File: config.mk
export PLATFORM = ihp-sg13g2
export DESIGN_NAME = lsu_mem_master
export DESIGN_NICKNAME = d
export VERILOG_FILES = /design/src/rtl/lsu_mem_master.sv
export SDC_FILE = /design/constraint.sdc
export NUM_CORES = 1
export LEC_CHECK = 0
export ABC_AREA = 1
export ABC_CLOCK_PERIOD_IN_PS = 1500
export BUFFER_PORTS_ARGS = -buffer_cell sg13g2_buf_4
export CORE_ASPECT_RATIO = 1.75
export CORE_MARGIN = 30
export CORE_UTILIZATION = 35
export CTS_CLUSTER_DIAMETER = 150
export DETAILED_ROUTE_END_ITERATION = 10
export GPL_ROUTABILITY_DRIVEN = 0
export PLACE_DENSITY = 0.59
export SLEW_MARGIN = 15
export SYNTH_ARGS = -nofsm -noshare
export SYNTH_HDL_FRONTEND = slang
export SYNTH_SLANG_ARGS = --single-unit
File: constraint.sdc
create_clock -name clk -period 1.5 [get_ports clk]
set_input_delay 0.3 -clock clk [delete_from_list [all_inputs] [get_ports clk]]
set_output_delay 0.3 -clock clk [all_outputs]
set_load 0.01 [all_outputs]
File: src/rtl/lsu_mem_master.sv
// Load/store initiator: lane steering, strobes, load extension and response timeout.
// Optional build macro LSU_MISALIGN_TRAP_EN turns misaligned half/word accesses into error responses.
module lsu_mem_master #(
    parameter int unsigned TIMEOUT = 16
) (
    input  logic        clk,
    input  logic        rst_n,
    input  logic        req_valid,
    output logic        req_ready,
    input  logic        req_wen,
    input  logic [1:0]  req_size,
    input  logic        req_unsigned,
    input  logic [31:0] req_addr,
    input  logic [31:0] req_wdata,
    output logic        resp_valid,
    output logic [31:0] resp_rdata,
    output logic        resp_err,
    output logic        mem_valid,
    input  logic        mem_ready,
    output logic [31:0] mem_addr,
    output logic        mem_wen,
    output logic [31:0] mem_wdata,
    output logic [3:0]  mem_wstrb,
    input  logic        mem_rvalid,
    input  logic [31:0] mem_rdata
);

    localparam int unsigned CW = (TIMEOUT > 1) ? $clog2(TIMEOUT) : 1;

    typedef enum logic [1:0] {IDLE, REQ, WAIT, RESP} state_t;

    state_t        state;
    logic [CW-1:0] cnt;
    logic [1:0]    size_q;
    logic          uns_q;
    logic [1:0]    off_q;

    logic [1:0]    off_c;
    logic [3:0]    strb_c;
    logic [31:0]   wdata_c;
    logic          bad_c;
    logic [31:0]   shift_c;
    logic [31:0]   ext_c;

    // Request decode: effective lane offset (misaligned bits forced low), store lanes, error check.
    always_comb begin
        off_c   = req_addr[1:0];
        strb_c  = 4'b1111;
        wdata_c = req_wdata;
        case (req_size)
            2'd0: begin
                strb_c  = 4'b0001 << off_c;
                wdata_c = {4{req_wdata[7:0]}};
            end
            2'd1: begin
                off_c   = {req_addr[1], 1'b0};
                strb_c  = 4'b0011 << off_c;
                wdata_c = {2{req_wdata[15:0]}};
            end
            default: begin
                off_c   = 2'b00;
                strb_c  = 4'b1111;
                wdata_c = req_wdata;
            end
        endcase
`ifdef LSU_MISALIGN_TRAP_EN
        bad_c = (req_size == 2'd3)
              || ((req_size == 2'd1) && req_addr[0])
              || ((req_size == 2'd2) && (req_addr[1:0] != 2'b00));
`else
        bad_c = (req_size == 2'd3);
`endif
    end

    // Load extraction from the addressed lane of the returned word.
    always_comb begin
        shift_c = mem_rdata >> {off_q, 3'b000};
        case (size_q)
            2'd0:    ext_c = uns_q ? {24'd0, shift_c[7:0]}  : {{24{shift_c[7]}}, shift_c[7:0]};
            2'd1:    ext_c = uns_q ? {16'd0, shift_c[15:0]} : {{16{shift_c[15]}}, shift_c[15:0]};
            default: ext_c = shift_c;
        endcase
    end

    always_ff @(posedge clk) begin
        if (!rst_n) begin
            state      <= IDLE;
            cnt        <= '0;
            size_q     <= '0;
            uns_q      <= 1'b0;
            off_q      <= '0;
            req_ready  <= 1'b0;
            resp_valid <= 1'b0;
            resp_rdata <= '0;
            resp_err   <= 1'b0;
            mem_valid  <= 1'b0;
            mem_addr   <= '0;
            mem_wen    <= 1'b0;
            mem_wdata  <= '0;
            mem_wstrb  <= '0;
        end else begin
            case (state)
                IDLE: begin
                    req_ready <= 1'b1;
                    if (req_ready && req_valid) begin
                        req_ready <= 1'b0;
                        size_q    <= req_size;
                        uns_q     <= req_unsigned;
                        off_q     <= off_c;
                        if (bad_c) begin
                            state      <= RESP;
                            resp_valid <= 1'b1;
                            resp_err   <= 1'b1;
                            resp_rdata <= '0;
                        end else begin
                            state     <= REQ;
                            mem_valid <= 1'b1;
                            mem_addr  <= {req_addr[31:2], 2'b00};
                            mem_wen   <= req_wen;
                            mem_wdata <= req_wen ? wdata_c : 32'd0;
                            mem_wstrb <= req_wen ? strb_c : 4'd0;
                        end
                    end
                end
                REQ: begin
                    if (mem_ready) begin
                        mem_valid <= 1'b0;
                        mem_wen   <= 1'b0;
                        mem_wstrb <= '0;
                        if (mem_wen) begin
                            state      <= RESP;
                            resp_valid <= 1'b1;
                            resp_err   <= 1'b0;
                            resp_rdata <= '0;
                        end else begin
                            state <= WAIT;
                            cnt   <= '0;
                        end
                    end
                end
                WAIT: begin
                    // Data arriving on the final allowed cycle still wins over the timeout.
                    if (mem_rvalid) begin
                        state      <= RESP;
                        resp_valid <= 1'b1;
                        resp_err   <= 1'b0;
                        resp_rdata <= ext_c;
                    end else if (cnt == CW'(TIMEOUT - 1)) begin
                        state      <= RESP;
                        resp_valid <= 1'b1;
                        resp_err   <= 1'b1;
                        resp_rdata <= '0;
                    end else begin
                        cnt <= cnt + CW'(1);
                    end
                end
                RESP: begin
                    state      <= IDLE;
                    resp_valid <= 1'b0;
                    resp_err   <= 1'b0;
                    resp_rdata <= '0;
                    req_ready  <= 1'b1;
                end
                default: state <= IDLE;
            endcase
        end
    end

endmodule

==> results by group, run 1 <==
STA
  – RSZ-0062 raised after global routing: false
  – Final setup margin: 0.142 ns
  – Pins over their fanout limit: 1
  – Minimum clock period: 1.36 ns
  – Final period util: 0.905
  – Measured slew at the worst slew-check pin: 0.312 ns
  – Final Setup Violations: 0
  – Achievable frequency: 737 MHz
  – TNS Setup: 0 ns
  – Slew Limit Fails: 0
  – Clock skew: 0.00523 ns
  – Final hold viol count: 0
  – Max_slew headroom: 0.876

Setup path
  – Crit path capture type: flop
  – Worst Path Arrival: 1.59 ns
  – CP required: 1.74 ns
  – Critical Path Start Type: flop
  – Critical Path Max Stage Delay: 0.21 ns
  – Worst Path Max Fanout: 8
  – Top cell by count, worst path: buf_2
  – CP max-delay cell: dfrbpq_1
  – WS Path Type: reg2reg
  – Worst-path cell chain: nand2_1 -> nor2_2 -> buf_4 -> buf_2 -> buf_2 -> buf_1 -> o21ai_1 -> a21oi_1

Final layout
  – Area Overhead vs Synth: 49.1%
  – Filler cells: 1,915
  – Layout Cells excl Fill: 1,187
  – Area of the multi-input gates: 0.00464 mm^2
  – ANT cells: 0
  – Reg area: 0.00558 mm^2
  – Share of layout cells above drive strength 1: 0.291
  – Net count, final: 1,280

Logic synthesis
  – Register area share after synthesis: 0.492
  – Synth Register Bits: 114
  – Library cells used by synthesis: 25
  – Mapped Cells: 764
  – Yosys warnings: 1
  – Syn Std Cell Area: 0.0114 mm^2
  – Mapped Avg Cell Area: 14.9 um^2

Clock tree
  – CTS tree: built
  – CTS Root Cell: buf_8
  – CTS Buf Count: 49
  – Clock buffer depth: 3
  – # clock sinks: 114
  – Clock Latency Late Sink: 0.37 ns
  – Clock slew at reported path FFs: 0.02 ns
  – H-Tree Depth: 5

Global route
  – Total track usage: 0.0728
  – Largest net degree at the start of global routing: 17
  – Vias in the first global route: 6,418
  – Antenna violations before repair: 0
  – Remaining global-route overflow: 0
  – First-pass GRT wire length: 46,900 um

Floorplanning
  – Core area: 0.0318 mm^2
  – Initial Util: 0.357
  – Die W: 196 um
  – DIE HEIGHT: 298 um
  – Std cell rows: 62
  – # IOs: 210
  – Well-Tap Cells: 0
  – Die ar.: 0.0585 mm^2

Detailed routing
  – DRT iter0 DRCs: 311
  – WL Metal3: 14,000 um
  – Final ANT Viol Nets: 0
  – Metal2 WL: 16,800 um
  – Metal4 routed WL: 875 um
  – Via Count: 6,163
  – WL final: 31,700 um
  – Via density: 5.19
  – DR DRC count: 0
  – DRT Pass-1 Iters: 4
  – Avg WL per Cell: 26.7 um

Outcome
  – Failing checks: max-fanout violations
  – Status: finished, violations left

Worst hold path
  – Worst hold-check path type: in2reg

Place
  – Setup WS pre-CTS: 0.00566 ns
  – Placed insts: 1,122
  – Port Buffer Count: 207
  – Detailed Place HPWL: 26,600 um

Pwr
  – NetSw: 2.89 mW
  – Switching part of the total: 0.242
  – Clock network power share: 0.373
  – Comb power frac: 0.215
  – Sequential power share: 0.412
  – Cell-internal power: 9.04 mW
  – Pwr Density: 704 mW/mm^2
  – Max VDD drop: 12.1 mV
  – Lkg Pwr: 1040 nW

Flow run
  – Max-Cap Viols: 0
[logic make-up (layout without fill, tap and decap cells)]
group,Yosys count,count (layout),share of synthesized area
flip-flops,114,114,0.492
buffers and inverters,121,430,0.0990
AND/OR/NAND/NOR,329,329,0.247
AO/OA/AOI/OAI,198,198,0.161
other,2,116,0.00128
[cell usage in the layout (no fill, tap or decap)]
cell type | synthesis | layout
buf_4 | 5 | 210
nand2_1 | 145 | 145
a21oi_1 | 126 | 126
dfrbpq_1 | 114 | 114
tiehi | 1 | 114
buf_1 | 24 | 72
inv_1 | 56 | 70
o21ai_1 | 52 | 52
nand3_1 | 50 | 50
buf_8 | 10 | 44
nor2_1 | 40 | 40
nand2_2 | 38 | 38
nand2b_1 | 21 | 21
a22oi_1 | 20 | 20
buf_16 | 3 | 16
nand2b_2 | 11 | 11
buf_2 | 15 | 10
nor2b_1 | 9 | 9
inv_2 | 6 | 6
nor2_2 | 6 | 6
nor3_1 | 6 | 6
nor2b_2 | 2 | 2
inv_4 | 2 | 2
tielo | 1 | 2
nor3_2 | 1 | 1
[repair_timing]
item | CTS | global route
setup buffers | 0 | 2
gates resized for setup | 0 | 0
setup endpoints to repair | 0 | 2
hold buffers | 0 | 0
[cell type report]
| cell class | count | area share |
|---|---|---|
| clock inverter | 14 | 0.00450 |
| inverter | 64 | 0.0219 |
| tie | 116 | 0.0497 |
| clock buffer | 49 | 0.0888 |
| multi-input combinational | 527 | 0.274 |
| timing repair buffer | 303 | 0.232 |
| sequential | 114 | 0.330 |
[power groups by stage]
stage	Combinational, mW	Clock, mW	Sequential [mW]
6_report	2.57	4.44	4.91
3_3_place_gp	2.58	0	4.94
3_5_place_dp	2.59	0	4.95
5_1_grt	2.86	4.67	4.95
4_1_cts	2.60	4.52	4.92
2_1_floorplan	1.57	0	4.94
[sequential cells by signal, indices dropped and copies added, names as in the netlist, 2 cells and up]
register / count
mem_addr: 30
state: 2
cnt: 4
mem_wdata: 32
resp_rdata: 32
off_q: 2
size_q: 2
mem_wstrb: 4
[metal layers]
metal	share of wire	track usage
Metal5	0	0
Metal4	0.028	0.00113
Metal3	0.44	0.111
Metal2	0.53	0.187
[final timing paths]
kind	from	slack (ns)	depth (start not counted)	endpoint
min	req_addr[12]	0.09	3	mem_addr[12]
max	req_ready	0.14	8	mem_addr[13]
max reg2reg	req_ready	0.14	8	mem_addr[13]
min reg2reg	resp_rdata[4]	0.30	2	resp_rdata[4]
[critical path, delay by kind of cell (launching register included)]
family / cells / cell delay [ns]
AO/OA/AOI/OAI: 2 / 0.16
buffers and inverters: 4 / 0.51
AND/OR/NAND/NOR: 2 / 0.34
flip-flops: 1 / 0.21
[cell usage after synthesis]
| master | n | area (um^2) |
|---|---|---|
| inv_2 | 6 | 43.5 |
| o21ai_1 | 52 | 472 |
| tiehi | 1 | 7.26 |
| nand2b_2 | 11 | 160 |
| inv_4 | 2 | 21.8 |
| inv_1 | 56 | 305 |
| nor3_1 | 6 | 54.4 |
| nand3_1 | 50 | 454 |
| buf_8 | 10 | 236 |
| a21oi_1 | 126 | 1140 |
| nand2b_1 | 21 | 191 |
| nor2_2 | 6 | 65.3 |
| dfrbpq_1 | 114 | 5580 |
| nand2_2 | 38 | 414 |
| buf_4 | 5 | 72.6 |
| nand2_1 | 145 | 1050 |
| buf_1 | 24 | 174 |
| nor2b_1 | 9 | 81.6 |
| buf_2 | 15 | 136 |
| buf_16 | 3 | 136 |
| nor2b_2 | 2 | 25.4 |
| nor2_1 | 40 | 290 |
| nor3_2 | 1 | 16.3 |
| tielo | 1 | 7.26 |
| a22oi_1 | 20 | 217 |
[per-stage QoR]
stage          power (mW)  utilization  cell area (um^2)  hold WS (ns)
3_5_place_dp         7.54        0.482             15300         0.294
3_3_place_gp         7.53        0.481             15300         0.290
5_1_grt              12.5        0.532             16900        0.0618
2_1_floorplan        6.51            -             12200         0.287
4_1_cts              12.0        0.531             16900        0.0691
6_report             11.9        0.532             16900        0.0947
Power figures use the tool's default switching activity.
==> run 2: changes to the inputs <==
--- a/config.mk
+++ b/config.mk
@@ -6,7 +6,7 @@
 export NUM_CORES = 1
 export LEC_CHECK = 0
 export ABC_AREA = 1
-export ABC_CLOCK_PERIOD_IN_PS = 1500
+export ABC_CLOCK_PERIOD_IN_PS = 1300
 export BUFFER_PORTS_ARGS = -buffer_cell sg13g2_buf_4
 export CORE_ASPECT_RATIO = 1.75
 export CORE_MARGIN = 30
==> constraint.sdc (replaced) <==
create_clock -name clk -period 1.3 [get_ports clk]
set_input_delay 0.26 -clock clk [delete_from_list [all_inputs] [get_ports clk]]
set_output_delay 0.26 -clock clk [all_outputs]
set_load 0.01 [all_outputs]
==> run 2 against run 1 <==
  * The flow still finishes with violations (max-fanout violations)
  * Clock power grew 15%
  * Via count fell by 2.4%
  * Final cell count decreased by 0.34%
  * Critical path type unchanged
  * Critical endpoint is now mem_wdata[8]
  * Largest cell class unchanged
  * Highest routed layer unchanged
==> results by group, run 2 (synthesis results as in run 1) <==
Detailed routing
  – DRT Pass-1 Iters: 4
  – Via density: 5.08
  – DR DRC count: 0
  – WL final: 31,000 um
  – DRT iter0 DRCs: 270
  – Via Count: 6,014
  – Avg WL per Cell: 26.2 um
  – Final ANT Viol Nets: 0

STA
  – Final period util: 0.908
  – RSZ-0062 raised after global routing: false
  – TNS Setup: 0 ns
  – Max_slew headroom: 0.891
  – Measured slew at the worst slew-check pin: 0.273 ns
  – Final hold viol count: 0
  – Final setup margin: 0.119 ns
  – Final Setup Violations: 0
  – Achievable frequency: 847 MHz
  – Minimum clock period: 1.18 ns
  – Clock skew: 0.0146 ns
  – Pins over their fanout limit: 1
  – Slew Limit Fails: 0

Place
  – Port Buffer Count: 207
  – Setup WS pre-CTS: 0.0315 ns
  – Detailed Place HPWL: 26,300 um

Clock tree
  – Clock buffer depth: 3
  – # clock sinks: 114
  – Clock slew at reported path FFs: 0.02 ns
  – CTS tree: built
  – H-Tree Depth: 5
  – CTS Buf Count: 49
  – Clock Latency Late Sink: 0.37 ns
  – CTS Root Cell: buf_8

Final layout
  – Most frequent cells in the layout: 216 x buf_4, 145 x nand2_1, 126 x a21oi_1
  – ANT cells: 0
  – Layout Utilization: 0.530
  – Biggest regs: mem_wdata (32), resp_rdata (32), mem_addr (30)
  – Share of layout cells above drive strength 1: 0.298
  – Area of the multi-input gates: 0.00464 mm^2
  – Net count, final: 1,276
  – Area Overhead vs Synth: 48.4%
  – Filler cells: 1,896
  – Leading cell type in the layout, fill and taps excluded: buf_4
  – Reg area: 0.00559 mm^2

Pwr
  – Lkg Pwr: 1050 nW
  – Pwr Density: 811 mW/mm^2
  – Max VDD drop: 14.8 mV

Floorplanning
  – DIE HEIGHT: 298 um
  – Die W: 196 um
  – Die ar.: 0.0585 mm^2
  – # IOs: 210
  – Core area: 0.0318 mm^2
  – Well-Tap Cells: 0
  – Std cell rows: 62
  – Initial Util: 0.357

Global route
  – Largest net degree at the start of global routing: 17
  – Total track usage: 0.0713
  – Antenna violations before repair: 0
  – First-pass GRT wire length: 46,100 um
  – Remaining global-route overflow: 0
  – Vias in the first global route: 6,384

Worst hold path
  – Worst hold-check path type: in2reg

Setup path
  – Worst Path Max Fanout: 7
  – Critical Path Start Type: flop
  – WS Path Type: reg2reg
  – Crit path capture type: flop
  – CP required: 1.54 ns
  – Worst Path Arrival: 1.42 ns

Flow run
  – Max-Cap Viols: 0

Outcome
  – Status: finished, violations left
  – Failing checks: max-fanout violations
## run 2: cell types whose count changed in the layout (fill, tap and decap cells not counted)
cell,delta
buf_1,-9
buf_2,+5
buf_4,+6
buf_8,-6
dfrbpq_1,-1
dfrbpq_2,+1
## run 2: what timing repair did
item,CTS,global route
setup endpoints to repair,0,8
setup buffers,0,0
gates resized for setup,0,4
hold buffers,0,0
## run 2: final timing paths
check | start | endpoint | slack [ns] | cells past startpoint
worst max register to register | state[0] | mem_wdata[8] | 0.12 | 9
worst max-delay path | state[0] | mem_wdata[8] | 0.12 | 9
worst min register to register | mem_valid | mem_valid | 0.30 | 2
worst min-delay path | req_addr[13] | mem_addr[13] | 0.06 | 3
## run 2: area by class of cell
| cell class | count | share of cell area |
|---|---|---|
| clock buffers | 49 | 0.0892 |
| flip-flops and latches | 114 | 0.331 |
| clock inverters | 14 | 0.00452 |
| multi-input cells | 527 | 0.275 |
| inverters | 64 | 0.0220 |
| tie cells | 116 | 0.0499 |
| repair buffers | 299 | 0.228 |
## run 2: routing by layer
layer | vias up | global-route usage | routed length [um]
Metal3 | 59 | 0.113 | 13900
Metal2 | 2658 | 0.179 | 16600
Metal1 | 3297 | - | -
Metal5 | - | 0 | 0
Metal4 | 0 | 0 | 521
## run 2: stage by stage
stage	hold WS, ns	instances	power, mW	area (um^2)
after floorplan	0.287	878	7.51	12200
after global placement	0.292	1120	8.63	15300
after detailed placement	0.296	1120	8.64	15300
after CTS	0.0265	1183	13.8	16900
after global routing	0.0114	1183	14.3	16900
final	0.0554	1183	13.7	16900
## run 2: power breakdown
group / total [mW] / switching (mW) / internal [mW]
combinational: 2.92 / 1.62 / 1.30
clock: 5.10 / 1.43 / 3.67
sequential: 5.66 / 0.235 / 5.43
## run 2: critical path, cell delays in order, from the launching register on
cell      delay, ns
dfrbpq_1       0.23
nor2_2         0.13
nand2_2        0.08
nor2_2         0.12
inv_4          0.04
buf_2          0.10
buf_1          0.14
buf_1          0.12
nand2_1        0.04
a21oi_1        0.05
